`config.mk`:
```
export PLATFORM = ihp-sg13g2
export DESIGN_NAME = ladybird_inst_prefetch_flat
export DESIGN_NICKNAME = d
export VERILOG_FILES = /design/src/rtl/ladybird_inst_prefetch_if.sv /design/src/rtl/ladybird_inst_prefetch.sv /design/src/flat_wrapper.sv
export SDC_FILE = /design/constraint.sdc
export NUM_CORES = 1
export LEC_CHECK = 0
export ABC_CLOCK_PERIOD_IN_PS = 3050
export BUFFER_PORTS_ARGS = -buffer_cell sg13g2_buf_1
export CAP_MARGIN = 15
export CORE_ASPECT_RATIO = 1.5
export CORE_MARGIN = 18
export CORE_UTILIZATION = 40
export DETAILED_ROUTE_END_ITERATION = 6
export SLEW_MARGIN = 20
export SYNTH_ARGS = -nofsm -noshare
export SYNTH_HDL_FRONTEND = slang
export SYNTH_SLANG_ARGS = --single-unit
```
`constraint.sdc`:
```
create_clock -name clk -period 3.05 [get_ports clk]
set_input_delay 0.305 -clock clk [delete_from_list [all_inputs] [get_ports clk]]
set_output_delay 0.305 -clock clk [all_outputs]
set_load 0.03 [all_outputs]
```
`src/rtl/ladybird_inst_prefetch_if.sv`:
```
// Core instruction port and instruction memory read port of the prefetch buffer.
// slave = the prefetch block, master = the core/memory environment.
interface ladybird_inst_prefetch_if #(
    parameter int unsigned XLEN = 32
);
    logic            c_req;
    logic [XLEN-1:0] c_addr;
    logic            c_gnt;
    logic            c_data_gnt;
    logic [XLEN-1:0] c_data;
    logic            m_req;
    logic [XLEN-1:0] m_addr;
    logic            m_gnt;
    logic            m_valid;
    logic [XLEN-1:0] m_data;

    modport slave (
        input  c_req, c_addr, m_gnt, m_valid, m_data,
        output c_gnt, c_data_gnt, c_data, m_req, m_addr
    );

    modport master (
        output c_req, c_addr, m_gnt, m_valid, m_data,
        input  c_gnt, c_data_gnt, c_data, m_req, m_addr
    );
endinterface

```
`src/rtl/ladybird_inst_prefetch.sv`:
```
// Sequential instruction prefetch buffer: streams PC+4, PC+8, ... into a FIFO, flushes on branch.
// Optional hit/miss counters are enabled by defining LADYBIRD_PREFETCH_STATS_EN.
module ladybird_inst_prefetch #(
    parameter int unsigned     XLEN     = 32,
    parameter int unsigned     DEPTH    = 4,
    parameter logic [XLEN-1:0] RESET_PC = '0
) (
    input  logic                     clk,
    input  logic                     arst,
    ladybird_inst_prefetch_if.slave  bus
`ifdef LADYBIRD_PREFETCH_STATS_EN
    ,
    output logic [31:0]              hit_count,
    output logic [31:0]              miss_count
`endif
);
    localparam int unsigned     PTR_W      = $clog2(DEPTH);
    localparam int unsigned     CNT_W      = $clog2(DEPTH + 1);
    localparam logic [XLEN-1:0] WORD       = XLEN'(4);
    localparam logic [XLEN-1:0] ALIGN_MASK = {{(XLEN-2){1'b1}}, 2'b00};

    typedef enum logic [1:0] {C_IDLE, C_CHECK, C_WAIT} c_state_t;

    c_state_t         state_q, state_d;
    logic [XLEN-1:0]  req_addr_q, exp_addr_q, fetch_addr_q;
    logic [CNT_W-1:0] count_q, outst_q, discard_q;
    logic [PTR_W-1:0] wr_ptr_q, rd_ptr_q;
    logic [XLEN-1:0]  fifo_q [DEPTH];

    logic hit, flush, pop, issue, push, drop;

    assign hit = (exp_addr_q == req_addr_q);

    // Core-side FSM: accept, compare against the expected sequential address, return data.
    always_comb begin
        state_d        = state_q;
        flush          = 1'b0;
        pop            = 1'b0;
        bus.c_gnt      = 1'b0;
        bus.c_data_gnt = 1'b0;
        bus.c_data     = '0;
        case (state_q)
            C_IDLE: begin
                if (bus.c_req && !arst) begin
                    bus.c_gnt = 1'b1;
                    state_d   = C_CHECK;
                end
            end
            C_CHECK: begin
                flush   = !hit;
                state_d = C_WAIT;
            end
            C_WAIT: begin
                // count_q is registered, so a push this cycle is only poppable next cycle
                if (count_q != '0) begin
                    pop            = 1'b1;
                    bus.c_data_gnt = 1'b1;
                    bus.c_data     = fifo_q[rd_ptr_q];
                    state_d        = C_IDLE;
                end
            end
            default: state_d = C_IDLE;
        endcase
    end

    // Memory-side issue: fifo entries plus in-flight reads never exceed DEPTH.
    always_comb begin
        bus.m_req  = !arst && !flush &&
                     (({1'b0, count_q} + {1'b0, outst_q}) < (CNT_W+1)'(DEPTH));
        bus.m_addr = fetch_addr_q;
        issue      = bus.m_req && bus.m_gnt;
        drop       = bus.m_valid && (discard_q != '0);
        push       = bus.m_valid && (discard_q == '0) && !flush;
    end

    always_ff @(posedge clk or posedge arst) begin
        if (arst) begin
            state_q      <= C_IDLE;
            req_addr_q   <= RESET_PC;
            exp_addr_q   <= RESET_PC;
            fetch_addr_q <= RESET_PC;
            count_q      <= '0;
            outst_q      <= '0;
            discard_q    <= '0;
            wr_ptr_q     <= '0;
            rd_ptr_q     <= '0;
        end else begin
            state_q <= state_d;
            outst_q <= outst_q + CNT_W'(issue) - CNT_W'(bus.m_valid);
            if (bus.c_gnt) begin
                req_addr_q <= bus.c_addr & ALIGN_MASK;
            end
            if (flush) begin
                // every read still in flight after this cycle belongs to the old stream
                count_q      <= '0;
                wr_ptr_q     <= '0;
                rd_ptr_q     <= '0;
                discard_q    <= outst_q - CNT_W'(bus.m_valid);
                fetch_addr_q <= req_addr_q;
                exp_addr_q   <= req_addr_q;
            end else begin
                count_q <= count_q + CNT_W'(push) - CNT_W'(pop);
                if (push) begin
                    wr_ptr_q <= wr_ptr_q + PTR_W'(1);
                end
                if (pop) begin
                    rd_ptr_q   <= rd_ptr_q + PTR_W'(1);
                    exp_addr_q <= exp_addr_q + WORD;
                end
                if (drop) begin
                    discard_q <= discard_q - CNT_W'(1);
                end
                if (issue) begin
                    fetch_addr_q <= fetch_addr_q + WORD;
                end
            end
        end
    end

    always_ff @(posedge clk) begin
        if (push) begin
            fifo_q[wr_ptr_q] <= bus.m_data;
        end
    end

`ifdef LADYBIRD_PREFETCH_STATS_EN
    // Saturating hit/miss counters, one event per address check.
    always_ff @(posedge clk or posedge arst) begin
        if (arst) begin
            hit_count  <= '0;
            miss_count <= '0;
        end else if (state_q == C_CHECK) begin
            if (hit) begin
                if (hit_count != 32'hFFFF_FFFF) begin
                    hit_count <= hit_count + 32'd1;
                end
            end else if (miss_count != 32'hFFFF_FFFF) begin
                miss_count <= miss_count + 32'd1;
            end
        end
    end
`endif

endmodule
```
`src/flat_wrapper.sv`:
```
// flat-port wrapper written by rule: the top's interface ports become plain ports
module ladybird_inst_prefetch_flat 
#(
    parameter int unsigned     XLEN     = 32,
    parameter int unsigned     DEPTH    = 4,
    parameter logic [XLEN-1:0] RESET_PC = '0
)
  (clk, arst, bus_c_req, bus_c_addr, bus_m_gnt, bus_m_valid, bus_m_data, bus_c_gnt, bus_c_data_gnt, bus_c_data, bus_m_req, bus_m_addr);
  ladybird_inst_prefetch_if #(.XLEN(XLEN)) bus_i ();
  input  logic clk;
  input  logic arst;
  input wire logic [$bits(bus_i.c_req)-1:0] bus_c_req;
  input wire logic [$bits(bus_i.c_addr)-1:0] bus_c_addr;
  input wire logic [$bits(bus_i.m_gnt)-1:0] bus_m_gnt;
  input wire logic [$bits(bus_i.m_valid)-1:0] bus_m_valid;
  input wire logic [$bits(bus_i.m_data)-1:0] bus_m_data;
  output wire logic [$bits(bus_i.c_gnt)-1:0] bus_c_gnt;
  output wire logic [$bits(bus_i.c_data_gnt)-1:0] bus_c_data_gnt;
  output wire logic [$bits(bus_i.c_data)-1:0] bus_c_data;
  output wire logic [$bits(bus_i.m_req)-1:0] bus_m_req;
  output wire logic [$bits(bus_i.m_addr)-1:0] bus_m_addr;
  assign bus_i.c_req = bus_c_req;
  assign bus_i.c_addr = bus_c_addr;
  assign bus_i.m_gnt = bus_m_gnt;
  assign bus_i.m_valid = bus_m_valid;
  assign bus_i.m_data = bus_m_data;
  assign bus_c_gnt = bus_i.c_gnt;
  assign bus_c_data_gnt = bus_i.c_data_gnt;
  assign bus_c_data = bus_i.c_data;
  assign bus_m_req = bus_i.m_req;
  assign bus_m_addr = bus_i.m_addr;
  ladybird_inst_prefetch #(.XLEN(XLEN), .DEPTH(DEPTH), .RESET_PC(RESET_PC)) u_core (.clk(clk), .arst(arst), .bus(bus_i));
endmodule
```
`ihp-sg13g2_excerpts/config.mk`:
```
# Excerpt of ihp-sg13g2/config.mk
# The design's config.mk overrides what is set with ?=.
export DONT_USE_CELLS += \
sg13g2_lgcp_1 \
sg13g2_sighold \
sg13g2_slgcp_1 \
sg13g2_dfrbp_2
export CORE_MARGIN ?= 17.5
export PLACE_DENSITY ?= 0.65
export MIN_ROUTING_LAYER    ?= Metal2
export MAX_ROUTING_LAYER    ?= Metal5
```
`ihp-sg13g2_excerpts/tech.lef`:
```
# Excerpt of ihp-sg13g2/lef/sg13g2_tech.lef
LAYER Metal1
  TYPE ROUTING ;
  DIRECTION HORIZONTAL ;
  PITCH 0.42 ;
  WIDTH 0.16 ;
END Metal1
LAYER Metal2
  TYPE ROUTING ;
  DIRECTION VERTICAL ;
  PITCH 0.48 ;
  WIDTH 0.20 ;
END Metal2
LAYER Metal3
  TYPE ROUTING ;
  DIRECTION HORIZONTAL ;
  PITCH 0.42 ;
  WIDTH 0.20 ;
END Metal3
LAYER Metal4
  TYPE ROUTING ;
  DIRECTION VERTICAL ;
  PITCH 0.48 ;
  WIDTH 0.20 ;
END Metal4
LAYER Metal5
  TYPE ROUTING ;
  DIRECTION HORIZONTAL ;
  PITCH 0.42 ;
  WIDTH 0.20 ;
END Metal5
# Excerpt of ihp-sg13g2/lef/sg13g2_stdcell.lef
SITE CoreSite
  CLASS CORE ;
  SIZE 0.48 BY 3.78 ;
END CoreSite
```
`ihp-sg13g2_excerpts/setRC.tcl`:
```
# Excerpt of ihp-sg13g2/setRC.tcl
# Resistance in kohm and capacitance in pF, per um of wire. Final timing uses extracted values instead.
set_layer_rc -layer Metal2 -resistance 2.53519E-03 -capacitance 1.69121E-04
set_layer_rc -layer Metal3 -resistance 1.54329E-03 -capacitance 1.82832E-04
set_layer_rc -layer Metal4 -resistance 6.31424E-04 -capacitance 1.66454E-04
set_layer_rc -layer Metal5 -resistance 6.84051E-04 -capacitance 8.57431E-05
set_wire_rc -signal -resistance 2.07259E-03 -capacitance 1.73072E-04
set_wire_rc -clock -resistance 2.48603E-03 -capacitance 1.44812E-04
```
`ihp-sg13g2_excerpts/cells.lib`:
```
/* Parts of the Liberty data used for synthesis and timing (excerpt, values as in the source).
   Cells: for some kinds of gate, the type with the most instances after synthesis of the first run.
   Some cells of the worst setup path after synthesis of the first run are included. Some of that
   path's arcs have their delay table, with only the index points near the path's slews and loads.
   Other cells, attributes and tables are omitted. */
/* ihp-sg13g2/lib/sg13g2_stdcell_typ_1p20V_25C.lib */
library (sg13g2_stdcell_typ_1p20V_25C) {
  delay_model : table_lookup;
  capacitive_load_unit (1,pf);
  leakage_power_unit : "1pW";
  time_unit : "1ns";
  voltage_unit : "1V";
  nom_temperature : 25;
  nom_voltage : 1.2;
  operating_conditions (sg13g2_stdcell_typ_1p20V_25C) {
    process : 1;
    temperature : 25;
    voltage : 1.2;
  }
  lu_table_template (TIMING_DELAY_7x7ds1) {
    variable_1 : input_net_transition;
    variable_2 : total_output_net_capacitance;
  }
  cell (sg13g2_a21oi_1) {
    area : 9.072;
    pin (Y) {
      direction : "output";
      function : "!((A1*A2)+B1)";
      timing () {
        related_pin : "A2";
        timing_sense : negative_unate;
        timing_type : combinational;
        cell_fall (TIMING_DELAY_7x7ds1) {
          index_1 ("0.0186, 0.0966");
          index_2 ("0.001, 0.0234, 0.039");
          values ( \
            "0.0437264, 0.138243, 0.202253", \
            "0.0725252, 0.175583, 0.240124" \
          );
        }
      }
    }
    pin (A1) {
      direction : "input";
      capacitance : 0.00301392;
      rise_capacitance : 0.00298592;
      fall_capacitance : 0.00304192;
    }
    pin (A2) {
      direction : "input";
      capacitance : 0.00304949;
      rise_capacitance : 0.00309582;
      fall_capacitance : 0.00300316;
    }
    pin (B1) {
      direction : "input";
      capacitance : 0.00287829;
      rise_capacitance : 0.0029488;
      fall_capacitance : 0.00280779;
    }
  }
  cell (sg13g2_buf_1) {
    area : 7.2576;
    pin (X) {
      direction : "output";
      function : "A";
      timing () {
        related_pin : "A";
        timing_sense : positive_unate;
        timing_type : combinational;
        cell_fall (TIMING_DELAY_7x7ds1) {
          index_1 ("0.0186, 0.0966");
          index_2 ("0.0234, 0.039");
          values ( \
            "0.107891, 0.142774", \
            "0.142136, 0.177085" \
          );
        }
      }
    }
    pin (A) {
      direction : "input";
      capacitance : 0.00226339;
      rise_capacitance : 0.00229273;
      fall_capacitance : 0.00223405;
    }
  }
  cell (sg13g2_dfrbpq_1) {
    area : 48.9888;
    cell_leakage_power : 510.516;
    pin (Q) {
      direction : "output";
      function : "IQ";
    }
    pin (CLK) {
      direction : "input";
      capacitance : 0.00276968;
      rise_capacitance : 0.00296935;
      fall_capacitance : 0.00253673;
    }
    pin (D) {
      direction : "input";
      capacitance : 0.00141962;
      rise_capacitance : 0.00140953;
      fall_capacitance : 0.00142972;
    }
    pin (RESET_B) {
      direction : "input";
      capacitance : 0.00508666;
      rise_capacitance : 0.00509659;
      fall_capacitance : 0.00507838;
    }
    ff (IQ,IQN) {
      clear : "RESET_B'";
      clocked_on : "CLK";
      next_state : "D";
    }
  }
  cell (sg13g2_mux2_1) {
    area : 18.144;
    cell_leakage_power : 246.339;
    pin (X) {
      direction : "output";
      function : "(!S*A0)+(S*A1)";
    }
    pin (A0) {
      direction : "input";
      capacitance : 0.00278055;
      rise_capacitance : 0.00282301;
      fall_capacitance : 0.00273808;
    }
    pin (A1) {
      direction : "input";
      capacitance : 0.00288461;
      rise_capacitance : 0.0029269;
      fall_capacitance : 0.00284232;
    }
    pin (S) {
      direction : "input";
      capacitance : 0.00505031;
      rise_capacitance : 0.00509659;
      fall_capacitance : 0.00500403;
    }
  }
  cell (sg13g2_nand2_1) {
    area : 7.2576;
    cell_leakage_power : 81.2456;
    pin (Y) {
      direction : "output";
      function : "!(A*B)";
    }
    pin (A) {
      direction : "input";
      capacitance : 0.00288593;
      rise_capacitance : 0.00292764;
      fall_capacitance : 0.00284422;
    }
    pin (B) {
      direction : "input";
      capacitance : 0.00297812;
      rise_capacitance : 0.00309603;
      fall_capacitance : 0.0028602;
    }
  }
  cell (sg13g2_nand4_1) {
    area : 10.8864;
    pin (Y) {
      direction : "output";
      function : "!(A*B*C*D)";
      timing () {
        related_pin : "D";
        timing_sense : negative_unate;
        timing_type : combinational;
        cell_fall (TIMING_DELAY_7x7ds1) {
          index_1 ("0.0186, 0.0966");
          index_2 ("0.001, 0.0234, 0.039");
          values ( \
            "0.0829563, 0.26089, 0.383439", \
            "0.108794, 0.289985, 0.412895" \
          );
        }
      }
    }
    pin (A) {
      direction : "input";
      capacitance : 0.00287103;
      rise_capacitance : 0.00290247;
      fall_capacitance : 0.00283958;
    }
    pin (B) {
      direction : "input";
      capacitance : 0.00301034;
      rise_capacitance : 0.00310698;
      fall_capacitance : 0.00291369;
    }
    pin (C) {
      direction : "input";
      capacitance : 0.00302907;
      rise_capacitance : 0.00313842;
      fall_capacitance : 0.00291972;
    }
    pin (D) {
      direction : "input";
      capacitance : 0.00299934;
      rise_capacitance : 0.00312127;
      fall_capacitance : 0.00287742;
    }
  }
  cell (sg13g2_nor2_1) {
    area : 7.2576;
    pin (Y) {
      direction : "output";
      function : "!(A+B)";
      timing () {
        related_pin : "A";
        timing_sense : negative_unate;
        timing_type : combinational;
        cell_rise (TIMING_DELAY_7x7ds1) {
          index_1 ("0.0186, 0.0966, 0.174, 0.3294");
          index_2 ("0.0234, 0.039");
          values ( \
            "0.172917, 0.262696", \
            "0.20404, 0.294121", \
            "0.231196, 0.322426", \
            "0.278964, 0.376611" \
          );
        }
      }
    }
    pin (A) {
      direction : "input";
      capacitance : 0.00304068;
      rise_capacitance : 0.00301218;
      fall_capacitance : 0.00306918;
    }
    pin (B) {
      direction : "input";
      capacitance : 0.00291906;
      rise_capacitance : 0.00299277;
      fall_capacitance : 0.00284534;
    }
  }
  cell (sg13g2_o21ai_1) {
    area : 9.072;
    cell_leakage_power : 126.64;
    pin (Y) {
      direction : "output";
      function : "!((A1+A2)*B1)";
    }
    pin (A1) {
      direction : "input";
      capacitance : 0.00337155;
      rise_capacitance : 0.00346418;
      fall_capacitance : 0.00327892;
    }
    pin (A2) {
      direction : "input";
      capacitance : 0.0033406;
      rise_capacitance : 0.00352754;
      fall_capacitance : 0.00315366;
    }
    pin (B1) {
      direction : "input";
      capacitance : 0.00320963;
      rise_capacitance : 0.00329962;
      fall_capacitance : 0.00311964;
    }
  }
  cell (sg13g2_xnor2_1) {
    area : 14.5152;
    cell_leakage_power : 194.767;
    pin (Y) {
      direction : "output";
      function : "!(A^B)";
    }
    pin (A) {
      direction : "input";
      capacitance : 0.00562179;
      rise_capacitance : 0.00565498;
      fall_capacitance : 0.0055886;
    }
    pin (B) {
      direction : "input";
      capacitance : 0.00508831;
      rise_capacitance : 0.00510961;
      fall_capacitance : 0.00506701;
    }
  }
}
```
=== After elaboration in Yosys (flattened, before gate mapping) ===
Memories as Yosys holds them, arrays and structs flattened.
Index checks and enable logic that the tools add are counted.

* RAM bits: 128
* Memories kept: 1
* Input bits: 69
* Word-level logic and storage cells: 69
* Bits in registers: 109

* Equal/unequal tests: 5
* Magnitude comparators: 1
* Reduce and logical (&&, ||, !) cells: 19
* Mux-type cells: 23
* $add $sub $neg: 11

{| class="wikitable"
|+ Memories
! memory !! words !! bits a word !! read ports !! clocked after Yosys merged registers in !! wr ports !! line !! text
|-
| u_core.fifo_q || 4 || 32 || 1 || 0 || 1 || ladybird_inst_prefetch.sv:28 || <nowiki>logic [XLEN-1:0] fifo_q [DEPTH];</nowiki>
|}

{| class="wikitable"
|+ Operator list
! operator !! number
|-
| 2-to-1 mux 32 bit || 6
|-
| adder 32 x 3 -> 32 bit (second input constant) || 2
|-
| == test 32 bit || 1
|-
| 2-to-1 mux 2 bit || 6
|-
| 2-to-1 mux 3 bit || 3
|-
| subtractor 3 x 1 -> 3 bit || 3
|-
| nonzero test 2 bit || 4
|-
| logical AND 1 bit || 7
|-
| 2-to-1 mux 1 bit || 7
|-
| adder 3 x 1 -> 3 bit || 2
|-
| one-hot mux 2 bit (3 select lines) || 1
|-
| nonzero test 3 bit || 2
|-
| adder 2 x 1 -> 2 bit (second input constant) || 2
|-
| adder 3 x 3 -> 4 bit || 1
|-
| < comparator 4 x 3 -> 1 bit (second input constant) || 1
|-
| inequality test 2 x 1 -> 1 bit (second input constant) || 2
|-
| logical NOT 1 bit || 3
|-
| logical NOT 3 bit || 1
|-
| subtractor 3 x 1 -> 3 bit (second input constant) || 1
|-
| == test 2 x 1 -> 1 bit (second input constant) || 1
|-
| == test 2 bit (second input constant) || 1
|-
| logical NOT 2 bit || 1
|-
| AND reduction 2 bit || 1
|}

=== Depth between registers and ports, before layout ===
Gate-level depths: netlist of the first run.

* Depth in word-level cells: 9
* Mapped depth: 10

=== Worst setup path before layout of the first run ===
OpenSTA, ideal clock, no wires.

* Kind: register to output
* Start point: register u_core.exp_addr_q[16]
* End point: output port bus_m_req
* Setup slack: 1.358 ns
* Required time: 2.745 ns
* Stages on the path, launching flop included: 11
* Path buffers: 5
* Arrival time: 1.387 ns
* Cell sequence: dfrbpq_1 -> buf_8 -> xnor2_1 -> nand4_1 -> nor4_2 -> a21oi_1 -> buf_4 -> buf_2 -> buf_2 -> buf_1 -> nor2_1

* Word-level cells in the longest chain between the ends: 6

{| class="wikitable"
|+ Ends and longest elaborated chain
! item !! line !! text
|-
| from (decl) || ladybird_inst_prefetch.sv:25 || <nowiki>logic [XLEN-1:0] req_addr_q, exp_addr_q, fetch_addr_q;</nowiki>
|-
| from (signal assigned) || ladybird_inst_prefetch.sv:100 || <nowiki>exp_addr_q <= req_addr_q;</nowiki>
|-
| from (signal assigned) || ladybird_inst_prefetch.sv:108 || <nowiki>exp_addr_q <= exp_addr_q + WORD;</nowiki>
|-
| == test 32 bit || ladybird_inst_prefetch.sv:32 || <nowiki>assign hit = (exp_addr_q == req_addr_q);</nowiki>
|-
| logical NOT 1 bit || ladybird_inst_prefetch.sv:50 || <nowiki>flush = !hit;</nowiki>
|-
| 2-to-1 mux 1 bit || ladybird_inst_prefetch.sv:42 || <nowiki>case (state_q)</nowiki>
|-
| logical NOT 1 bit || ladybird_inst_prefetch.sv:68 || <nowiki>bus.m_req = !arst && !flush &&</nowiki>
|-
| logical AND 1 bit (2 in series) || ladybird_inst_prefetch.sv:68 ||
|-
| to (decl) || flat_wrapper.sv:20 || <nowiki>output wire logic [$bits(bus_i.m_req)-1:0] bus_m_req;</nowiki>
|}

No other way between the ends.

=== Worst setup path after layout of the first run ===
* Start point: register u_core.exp_addr_q[15]
* End point: memory u_core.fifo_q[2][6]

* Word-level cells in the longest chain between the ends: 7

{| class="wikitable"
|+ Ends and longest elaborated chain
! item !! line !! text
|-
| == test 32 bit || ladybird_inst_prefetch.sv:32 ||
|-
| logical NOT 1 bit || ladybird_inst_prefetch.sv:50 ||
|-
| 2-to-1 mux 1 bit || ladybird_inst_prefetch.sv:42 ||
|-
| logical NOT 1 bit || ladybird_inst_prefetch.sv:73 || <nowiki>push = bus.m_valid && (discard_q == '0) && !flush;</nowiki>
|-
| logical AND 1 bit || ladybird_inst_prefetch.sv:73 ||
|-
| 2-to-1 mux 1 bit || ladybird_inst_prefetch.sv:121 || <nowiki>if (push) begin</nowiki>
|-
| 2-to-1 mux 1 bit (not written as such) || ladybird_inst_prefetch.sv:122 || <nowiki>fifo_q[wr_ptr_q] <= bus.m_data;</nowiki>
|-
| to (decl) || ladybird_inst_prefetch.sv:28 ||
|}

No other way between the ends.

=== Use of the excerpt's cells after synthesis of the first run ===
{| class="wikitable"
|+ Instances and area
! cell type !! number !! total area (µm²)
|-
| dfrbpq_1 || 233 || 11414.4
|-
| mux2_1 || 167 || 3030.0
|-
| xnor2_1 || 66 || 958.0
|-
| o21ai_1 || 53 || 480.8
|-
| nand2_1 || 52 || 377.4
|-
| buf_1 || 40 || 290.3
|-
| nor2_1 || 25 || 181.4
|-
| nand4_1 || 23 || 250.4
|-
| a21oi_1 || 14 || 127.0
|-
| other types (24) || 292 || 3926.2
|-
| all cells || 965 || 21036.0
|}

=== Worst setup path after synthesis of the first run, arc by arc ===
OpenSTA, ideal clock, no wires.

* Kind: register to output
* Launch clock arrival: 0.0000 ns

{| class="wikitable"
|+ Arcs
! cell type !! arc !! edge in and out !! slew at the input (ns) !! output load (pF) !! arc delay (ns) !! output arrival (ns)
|-
| dfrbpq_1 || CLK -> Q || rise -> rise || 0.0000 || 0.0087 || 0.1698 || 0.1698
|-
| buf_8 || A -> X || rise -> rise || 0.0467 || 0.0229 || 0.0781 || 0.2479
|-
| xnor2_1 || B -> Y || rise -> rise || 0.0262 || 0.0031 || 0.0776 || 0.3254
|-
| nand4_1 || D -> Y || rise -> fall || 0.0604 || 0.0058 || 0.1355 || 0.4609
|-
| nor4_2 || A -> Y || fall -> rise || 0.1063 || 0.0031 || 0.1514 || 0.6123
|-
| a21oi_1 || A2 -> Y || rise -> fall || 0.0956 || 0.0036 || 0.0839 || 0.6962
|-
| buf_4 || A -> X || fall -> fall || 0.0545 || 0.0244 || 0.0960 || 0.7921
|-
| buf_2 || A -> X || fall -> fall || 0.0344 || 0.0238 || 0.0992 || 0.8914
|-
| buf_2 || A -> X || fall -> fall || 0.0491 || 0.0274 || 0.1110 || 1.0023
|-
| buf_1 || A -> X || fall -> fall || 0.0545 || 0.0308 || 0.1403 || 1.1426
|-
| nor2_1 || A -> Y || fall -> rise || 0.1021 || 0.0300 || 0.2441 || 1.3867
|}

* Arrival time: 1.3867 ns
* Required time: 2.7450 ns
* Setup slack: 1.3583 ns

==> results list, run 1 <==
- Using the TritonRoute via totals, the vias-per-cell ratio works out to 6.06.
* Number of routed nets with antenna violations: 0
* Signal arrival time at the worst endpoint: 2.49 ns
* DIE WIDTH: 223 microns
* Post-layout nets: 1346
- Worst R2R Path Depth: 8
- For this run, the number of Yosys warnings is 1.
* Lkg Pwr: 1880 nW
- Number of distinct library cell variants in the gate-level netlist after synthesis: 33
- Post-Syn Area: 21000 sq um
- Final-report hold violation count: 0
* Critical path class: register to register
* Number of hold buffers added after CTS: 0
- After the first detailed-routing iteration, the DRC count stood at 406.
- Worst hold path stage count: 2
- Maximum clock skew at final layout: 0.00645 ns
- Setup repair after global routing left no endpoint under its margin.
- For this configuration, the core starts out at a cell density of 0.403.
- The die covers 70700 sq um.
* Reg clk slew, reported paths: 0.02 ns
- CTS-repair resized insts: 0
* Synthesized area per cell: 21.8 sq um
* Final setup fails: 0
* Crit path capture type: register
- Of the cells placed in the final design, the portion with a size suffix greater than 1 is 0.0407.
- Walking the worst path, the cells encountered are xnor2_1 > nand4_1 > nor4_2 > a21oi_1 > buf_1 > nor4_2 > buf_1 > mux2_1.
- Global route overflow: 0
- Global Route Usage Sum: 0.0703
- WL Metal2: 20.9 mm
- Clock buffer count from CTS: 39
- Before antenna repair, the detailed router went through 4 iterations.
- Dividing total power by cell area gives a power density of 527 nW/um^2.
- The clock reaches the later pin of the worst-skew pair after 0.26 ns.
* Comb power frac: 0.241
- The share of the Yosys chip area taken by registers is 0.543.
* Required time worst endpoint: 3.19 ns
- Final wirelength: 37.8 mm
- The layout has 2927 filler cells.
- Actual transition at the worst max-transition pin: 0.524 ns
- Most frequent cells in the layout: sg13g2_dfrbpq_1, sg13g2_buf_1, sg13g2_mux2_1
- For this run, the top clock speed supported by timing is 425 MHz.
- Final setup TNS: 0 ns
- For this run, design rule violations remaining after detail routing come to 0.
* Signed area change from the synthesized netlist to the final layout: 17.2%
- The share of total power dissipated in the clock network is 0.227.
- Synthesis produced a netlist whose cell count is 965.
- First-pass GRT wire length: 58.3 mm
* Post-Route Utilization: 0.472
- The routed design uses 1.11 mm of Metal4 wire.
- Synth Register Bits: 233
- Max H-tree Level: 3
- Sequential power share: 0.532
- Result of the run: complete, no violations
- Entering global routing, the biggest net connects 9 pins.
- The clock period could shrink to 2.35 ns.
- Switching Fraction: 0.242
- The die is 317 microns tall.
- For this block, the via count after detailed routing is 7752.
- N_diodes: 0
* CTS tree: built
* Min-delay worst type: input pin to register
- Slowest-stage cell, CP: sg13g2_nor4_2
* Number of setup buffers added after CTS: 0
- Number of maximum-capacitance constraint violations: 0
- Worst vdd ir: 6.16 mV
- The core region is 52200 sq um.
- The clock passes through at most 3 buffers.
- The internal power of the cells totals 9.86 mW.
- Well Taps: 0
* Setup crit start kind: register
- Leaving out fill and tap cells, the most frequent cell in the layout is sg13g2_dfrbpq_1.
- Counting every sink on the clock net gives 233.
- Number of global-route vias before repair: 8147
* Final RePlAce weighted congestion: 0.505
- Number of I/O port buffers: 131
- Clk root buf: sg13g2_buf_16
* Worst slew margin relative to its limit: 0.791
- Top-Level Pins: 136
- Summed over all nets, the switching power comes to 3.15 mW.
- The HPWL after detailed placement is 28.9 mm.
- In the finished design, the share of the clock period the worst path needs comes to 0.771.
* Max Transition Viols Final: 0
* Routed WL per cell: 29.6 microns
- In this design, the stage delay of the slowest critical-path cell is 0.41 ns.
- Top fanout value on the critical path: 8
- Metal3 routed WL: 15.8 mm
- Number of antenna violations at the first check in global routing: 0
- Number of cell rows: 74
- The max-fanout violation count is 0.
[flip-flops by register name (all words and copies together), names as in the netlist]
name	flops
u_core.bus.m_addr	30
u_core.count_q	3
u_core.discard_q	3
u_core.exp_addr_q	30
u_core.fifo_q	128
u_core.outst_q	3
u_core.rd_ptr_q	2
u_core.req_addr_q	30
u_core.state_q	2
u_core.wr_ptr_q	2
[cell usage after synthesis, drive strengths merged]
master,n,area [sq um]
and4,3,43.5
tiehi,1,7.26
nand2b,11,99.8
mux4,32,1220
or4,1,14.5
xnor2,66,958
nand3,25,227
o21ai,53,481
nor2b,5,45.4
a221oi,8,116
tielo,1,7.26
nand2,52,377
buf,71,773
a22oi,4,43.4
mux2,167,3030
or2,13,118
nor3,28,269
and3,8,102
nand3b,13,165
or3,3,38.1
nand4,23,250
inv,37,201
and2,45,408
nor2,25,181
dfrbpq,233,11400
xor2,4,58.1
nor4,19,261
a21oi,14,127
[per-stage QoR]
stage	std cells	area (sq um)	hold slack (ns)	worst slack, ns	power [mW]
global placement	1236	22800	0.293	0.630	10.0
detailed placement	1236	22800	0.306	0.629	10.1
CTS	1279	24700	0.198	0.600	13.1
finish	1279	24700	0.235	0.699	13.0
floorplan	1093	22000	0.273	0.732	9.33
global route	1279	24700	0.194	0.479	13.6
[per-layer routing]
| metal | GRT usage | part of all wire | vias up |
|---|---|---|---|
| Metal1 | - | - | 4117 |
| Metal2 | 0.184 | 0.55 | 3519 |
| Metal3 | 0.103 | 0.42 | 116 |
| Metal4 | 0.00343 | 0.029 | 0 |
| Metal5 | 0 | 0 | - |
[cell type report]
class,instances,area [sq um],area share
clock buffer,42,1910,0.0773
clock inverter,1,5.44,0.000221
inverter,37,201,0.00817
multi-input combinational,622,8630,0.350
sequential,233,11400,0.463
tie,130,943,0.0383
timing repair buffer,214,1560,0.0632
[cell families (layout without fill, tap and decap cells)]
group | after synthesis | in the layout | synth area share
simple gates | 274 | 274 | 0.124
flops | 233 | 233 | 0.543
mux | 199 | 199 | 0.202
buf+inv | 108 | 294 | 0.0463
compound gates | 79 | 79 | 0.0365
xor+xnor | 70 | 70 | 0.0483
other cells | 2 | 130 | 0.000690
[worst paths after layout]
path / slack [ns] / from / end
worst max-delay path: 0.70 / u_core.exp_addr_q[15]$_DFFE_PP0P_ / u_core.fifo_q[2][6]$_DFFE_PP_
min in group asynchronous: 0.47 / arst / u_core.req_addr_q[17]$_DFFE_PP0P_
worst min register to register: 0.31 / u_core.fifo_q[1][11]$_DFFE_PP_ / u_core.fifo_q[1][11]$_DFFE_PP_
max in group asynchronous: 1.81 / arst / u_core.rd_ptr_q[1]$_DFFE_PP0P_
worst max register to register: 0.70 / u_core.exp_addr_q[15]$_DFFE_PP0P_ / u_core.fifo_q[2][6]$_DFFE_PP_
worst min-delay path: 0.24 / bus_c_addr[21] / u_core.req_addr_q[21]$_DFFE_PP0P_
[worst max-delay path, delay by kind of cell, from the launching register on]
kind	cells	cell delay, ns
XOR/XNOR	1	0.16
AND/OR/NAND/NOR	3	0.83
buffers and inverters	2	0.53
flip-flops	1	0.25
AO/OA/AOI/OAI	1	0.23
multiplexers	1	0.22
[power groups by stage]
stage | registers, mW | logic, mW | clock network, mW
after global placement | 6.91 | 3.12 | 0
after floorplan | 6.84 | 2.49 | 0
after CTS | 6.93 | 3.18 | 2.99
final | 6.92 | 3.14 | 2.95
after global routing | 7.06 | 3.42 | 3.11
after detailed placement | 6.96 | 3.15 | 0
Power figures use the tool's default switching activity.
==> run 2: changes to the inputs <==
Settings changed: ABC_CLOCK_PERIOD_IN_PS 3050 to 2050.
Clock period 3.05 ns to 2.05 ns, I/O delays scaled along.
==> run 2 against run 1 <==
Flip-flop and latch count is the same. Core utilization grew 0.77 points. Non-clock buffer count grew 36. Maximum frequency grew 27%. Global-route usage grew 0.18 points.
==> results list, run 2 (synthesized netlist as in run 1, its figures left out) <==
- Summed over all failing endpoints, the final setup total negative slack is 0 ns.
- Maximum number of pins on one net before global-route repair: 9
* Post-placement setup slack: 0.112 ns
- Crit path capture type: register
- Number of DRC markers after the initial detailed-route iteration: 354
* Setup repair after global routing missed its margin: false
* Worst vdd ir: 8.20 mV
- Clk root buf: sg13g2_buf_16
* Die Height: 317 microns
- Most frequent cells in the layout: sg13g2_dfrbpq_1, sg13g2_buf_1, sg13g2_mux2_1
- In the routed layout, each cell is associated on average with a via count of 5.96.
* DIE WIDTH: 223 microns
- After detailed routing, the average wire length per cell comes to 29.6 microns.
- The region available for standard cell placement spans 52200 sq um.
- The floorplan step defined a die boundary enclosing 70700 sq um.
- Crit Reg-Reg Startpoint: u_core.exp_addr_q[6]$_DFFE_PP0P_
* Clock Sink Count: 233
- Maximum clock skew at final layout: 0.00719 ns
- Skew-Pair Late Insertion Delay: 0.26 ns
- For this design the top-level I/O count stands at 136.
- In this run the tool buffered the top-level ports with 131 buffer cells.
- N_diodes: 0
- Signed area change from the synthesized netlist to the final layout: 19.1%
- Final-report hold violation count: 0
- The filler cells instantiated in the layout total 2932.
* Leading cell type in the layout, fill and taps excluded: sg13g2_dfrbpq_1
* Max reg flops: 128
- After clock tree synthesis, the clock-pin slew on the worst setup and hold paths is 0.02 ns.
- The flow inserted 0 tap cells.
* Number of maximum-capacitance constraint violations: 0
* Critical R2R Capture: u_core.fifo_q[0][12]$_DFFE_PP_
- Worst slew margin relative to its limit: 0.847
- Starting utilization of the core area: 0.403
- Number of hold buffers added after CTS: 0
- Of the available clock period, the critical path in the final layout requires 0.903.
* Fraction of layout cells with a size suffix above 1: 0.0563
- The clock passes through at most 3 buffers.
- The startpoint identified for the worst hold timing path is bus_c_addr[25].
- Achievable clock frequency: 540 MHz
- Pins over their fanout limit: 0
- Setup violations remaining at the end of the flow were counted as 0.
- Max H-tree Level: 3
- At the pin with the least slew margin, the transition time is 0.384 ns.
- For the worst setup path, the data required time is 2.18 ns.
- u_core.fifo_q holds more flip-flops than any other register.
* First-pass GRT wire length: 59.5 mm
* Total number of vias: 7841
* Global route overflow: 0
* Result of the run: complete, no violations
* Pwr/cell area: 779 nW/um^2
- Min-delay worst type: input pin to register
* Number of antenna violations at the first check in global routing: 0
* Top fanout value on the critical path: 6
- CTS tree: built
* Global Route Usage Sum: 0.0722
- HPWL after DPL: 29.9 mm
- Measured in cells, the most critical reg-to-reg path has a length of 8.
- Critical Path Source: u_core.exp_addr_q[6]$_DFFE_PP0P_
* Capturing instance or port of the critical path: u_core.fifo_q[0][12]$_DFFE_PP_
- The first TritonRoute pass finished after 5 iterations.
- For this run, design rule violations remaining after detail routing come to 0.
* Setup crit start kind: register
- In this run, CTS created clock tree buffers numbering 39.
- Critical path class: register to register
- The net count of the finished layout is 1382.
- Number of routed nets with antenna violations: 0
* Number of global-route vias before repair: 8248
* Signal arrival time at the worst endpoint: 1.98 ns
- After layout, the minimum clock period comes to 1.85 ns.
* Number of cell rows: 74
- Max Transition Viols Final: 0
* Setup ws final: 0.200 ns
- Final RePlAce weighted congestion: 0.507
* Final wirelength: 38.9 mm
* Worst-case register-to-register setup slack: 0.20 ns
* Lkg Pwr: 1860 nW
run 2: cell types whose count changed in the layout (fill, tap and decap cells not counted), sizes merged:
cell / before / now
buf: 256 / 292
run 2: report_power, final:
part	switching (mW)	total, mW	internal (mW)
sequential	1.04	10.2	9.19
clock	1.41	4.40	2.98
combinational	2.30	4.90	2.60
total	4.75	19.5	14.8
run 2: worst max-delay path, cell delays in order, from the launching register on:
cell,delay (ns)
sg13g2_dfrbpq_1,0.22
sg13g2_xnor2_1,0.15
sg13g2_nand4_1,0.22
sg13g2_nor4_2,0.20
sg13g2_a21oi_2,0.10
sg13g2_buf_1,0.14
sg13g2_or4_2,0.39
sg13g2_buf_4,0.15
sg13g2_mux2_1,0.14
run 2: stage by stage:
stage               cells  hold WS, ns  utilization  area [sq um]  total power [mW]
detailed placement   1271        0.298        0.443         23100              15.2
finish               1315        0.134        0.480         25100              19.5
global route         1315       0.0953        0.480         25100              20.4
global placement     1271        0.297        0.443         23100              15.1
floorplan            1093        0.265            -         22000              13.9
CTS                  1314       0.0958        0.480         25100              19.7
run 2: final cells by class:
class / count / area (sq um) / area share
Clock inverter: 1 / 5.44 / 0.000217
Multi-Input combinational cell: 622 / 8640 / 0.345
Inverter: 37 / 203 / 0.00811
Timing Repair Buffer: 250 / 1950 / 0.0779
Clock buffer: 42 / 1910 / 0.0760
Tie cell: 130 / 943 / 0.0376
Sequential cell: 233 / 11400 / 0.455
run 2: how the worst min path moves through the flow:
stage	endpoint	depth (start not counted)
2_1_floorplan	u_core.state_q[0]$_DFFE_PP0P_	1
3_3_place_gp	u_core.state_q[0]$_DFFE_PP0P_	1
3_5_place_dp	u_core.state_q[0]$_DFFE_PP0P_	1
4_1_cts	u_core.req_addr_q[25]$_DFFE_PP0P_	2
5_1_grt	u_core.req_addr_q[20]$_DFFE_PP0P_	2
6_report	u_core.req_addr_q[25]$_DFFE_PP0P_	2
run 2: what timing repair did:
item	4_1_cts	5_1_grt
pin swaps	0	1
resized for setup	1	1
setup endpoints to repair	1	1
endpoints found under the hold margin	0	0
setup buffers	0	1
run 2: layer usage:
layer	wire length (microns)	GRT usage	part of all wire	vias to the layer above
Metal5	5	0	0.00013	-
Metal4	799	0.000306	0.021	2
Metal1	-	-	-	4202
Metal3	16000	0.105	0.41	112
Metal2	22100	0.193	0.57	3525
==> run 3: changes to the inputs <==
Settings changed: CORE_UTILIZATION 40 to 45, PLACE_DENSITY set to 0.68.
==> run 3 against run 2 <==
Clock power down 9.1%. Largest cell class unchanged. Clock-buffer cell count is the same. Global-route usage increased by 0.93 points. Critical path type unchanged. Design area shrank 0.78%. Combinational power barely moved. Final cell count increased by 0.15%. Clock skew about the same. Sequential power is essentially flat. Non-clock buffer count increased by 2.
==> results list, run 3 (synthesized netlist as in run 1, its figures left out) <==
* Result of the run: complete, no violations
* Max Transition Viols Final: 0
- The first routing iteration left 413 violations.
- Die Height: 301 microns
* Placeable core region: 45900 sq um
- After routing the design area is 24900 sq um.
* Detailed-router iteration count before antenna repair: 5
- HPWL after DPL: 29.8 mm
* Min-delay worst type: input pin to register
- The max-fanout violation count was 0.
- Max reg flops: 128
- Signed area change from the synthesized netlist to the final layout: 18.2%
- The worst setup path is of the register to register kind.
- The final layout contains 1384 nets.
- DIE WIDTH: 213 microns
- For the worst setup path, the data arrival time is 2.06 ns.
- The smallest clock period supported by the final layout is computed as 1.90 ns.
- The design draws 19.1 mW.
- Counting along the longest clock path gives a buffer depth of 3.
- Post-Route Utilization: 0.541
- Setup violations remaining at the end of the flow were counted as 0.
- Along the worst path, the maximum fanout reaches 8.
* Ratio of final minimum period to clock period: 0.927
- Leading cell type in the layout, fill and taps excluded: sg13g2_dfrbpq_1
* Top register by number of flip-flops: u_core.fifo_q
- The worst setup path is launched from a register.
- Final-report hold violation count: 0
- Global Route Usage Sum: 0.0814
- For this configuration, the core starts out at a cell density of 0.458.
* Number of hold buffers added after CTS: 0
- Total number of vias: 8048
- In this run, CTS created clock tree buffers numbering 39.
* Global route overflow: 0
- The worst setup path is captured at a register.
* Routed WL per cell: 29.4 microns
- Input and output buffers added on the ports amount to 131.
- For this run, design rule violations remaining after detail routing come to 0.
- Clock tree synthesis selected as its root buffer the cell sg13g2_buf_8.
* Clock Sink Count: 233
- Summing all placed instances gives a cell area of 23100 sq um.
* Worst vdd ir: 8.79 mV
- Number of antenna violations at the first check in global routing: 0
* Fraction of layout cells with a size suffix above 1: 0.0592
* Number of maximum-capacitance constraint violations: 0
* Number of routed nets with antenna violations: 0
- The first global-routing pass estimated 60.0 mm of wire.
- In the layout the commonest cells are sg13g2_dfrbpq_1, sg13g2_buf_1, sg13g2_mux2_1.
- CTS tree: built
* Worst slew margin relative to its limit: 0.846
- Achievable clock frequency: 526 MHz
- Required time worst endpoint: 2.21 ns
- Well Taps: 0
- Final wirelength: 38.8 mm
- The later pin in the worst-skew pair is clocked with a latency of 0.30 ns.
* Lkg Pwr: 1470 nW
* Actual transition at the worst max-transition pin: 0.386 ns
- Maximum clock skew at final layout: 0.00740 ns
- N_diodes: 0
- The via count of the first global-routing pass is 8422.
- After clock tree synthesis, the clock-pin slew on the worst setup and hold paths is 0.02 ns.
* Vias/cell: 6.11
* Max H-tree Level: 3
- Final RePlAce weighted congestion: 0.501
- Number of cell rows: 69
- Top-Level Pins: 136
- Pwr/cell area: 770 nW/um^2
- Maximum number of pins on one net before global-route repair: 9
* Area of the die: 63900 sq um
-- run 3: cell count changes in the layout (fill, tap and decap cells not counted) --
cell / previous run / this run
sg13g2_buf_16: 42 / 33
sg13g2_buf_8: 6 / 12
sg13g2_buf_4: 2 / 6
sg13g2_buf_2: 14 / 17
sg13g2_buf_1: 228 / 226
sg13g2_inv_1: 37 / 36
sg13g2_inv_2: 1 / 2
sg13g2_or4_1: 0 / 1
sg13g2_or4_2: 1 / 0
-- run 3: worst paths after layout --
path                                                   startpoint                                end  slack (ns)  cells past startpoint
max in group asynchronous                                    arst   u_core.exp_addr_q[5]$_DFFE_PP0P_        1.27                      4
worst min-delay path                               bus_c_addr[28]  u_core.req_addr_q[28]$_DFFE_PP0P_         0.1                      2
worst max-delay path            u_core.exp_addr_q[14]$_DFFE_PP0P_  u_core.bus.m_addr[13]$_DFFE_PP0P_        0.15                     12
min in group asynchronous                                    arst      u_core.state_q[0]$_DFFE_PP0P_        0.25                      2
worst max register to register  u_core.exp_addr_q[14]$_DFFE_PP0P_  u_core.bus.m_addr[13]$_DFFE_PP0P_        0.15                     12
worst min register to register      u_core.state_q[1]$_DFFE_PP0P_      u_core.state_q[0]$_DFFE_PP0P_        0.31                      1
-- run 3: repair_timing --
action	in CTS	in global routing
setup buffers	0	2
pin swaps	0	3
endpoints found under the setup margin	1	4
gates resized for setup	1	1
-- run 3: power breakdown --
part	switching (mW)	total, mW	internal [mW]
Combinational	2.28	4.87	2.59
Sequential	1.08	10.3	9.19
Clock	1.34	4.00	2.66
-- run 3: critical path, cell delays in order (launching register included) --
cell and delay [ns]:
sg13g2_dfrbpq_1 0.23, sg13g2_xnor2_1 0.21, sg13g2_nand4_1 0.19, sg13g2_nor4_2 0.19, sg13g2_a21oi_2 0.10, sg13g2_buf_2 0.12, sg13g2_buf_2 0.12, sg13g2_buf_2 0.12
sg13g2_buf_2 0.10, sg13g2_buf_1 0.14, sg13g2_buf_1 0.13, sg13g2_nand2_1 0.05, sg13g2_o21ai_1 0.06
-- run 3: layout make-up --
class                   count  area (sq um)
clock buffers              42          1710
clock inverters             1          5.44
fillers                  2455         21100
inverters                  37           205
multi-input cells         622          8640
flip-flops and latches    233         11400
tie cells                 130           943
repair buffers            252          1950
-- run 3: through the flow --
step	std cells	hold slack [ns]	TNS, ns	worst slack, ns
after floorplan	1093	0.265	0	0.458
after global placement	1271	0.303	0	0.158
after detailed placement	1272	0.305	0	0.0816
after CTS	1315	0.0731	0	0.0282
after global routing	1317	0.0608	-0.0278	-0.0121
final	1317	0.0980	0	0.149
-- run 3: layer usage --
metal,track usage,wire length (microns),up-vias
Metal2,0.218,22000,3685
Metal5,0,23,-
Metal4,0.000414,943,10
Metal3,0.118,15800,154
Metal1,-,-,4199
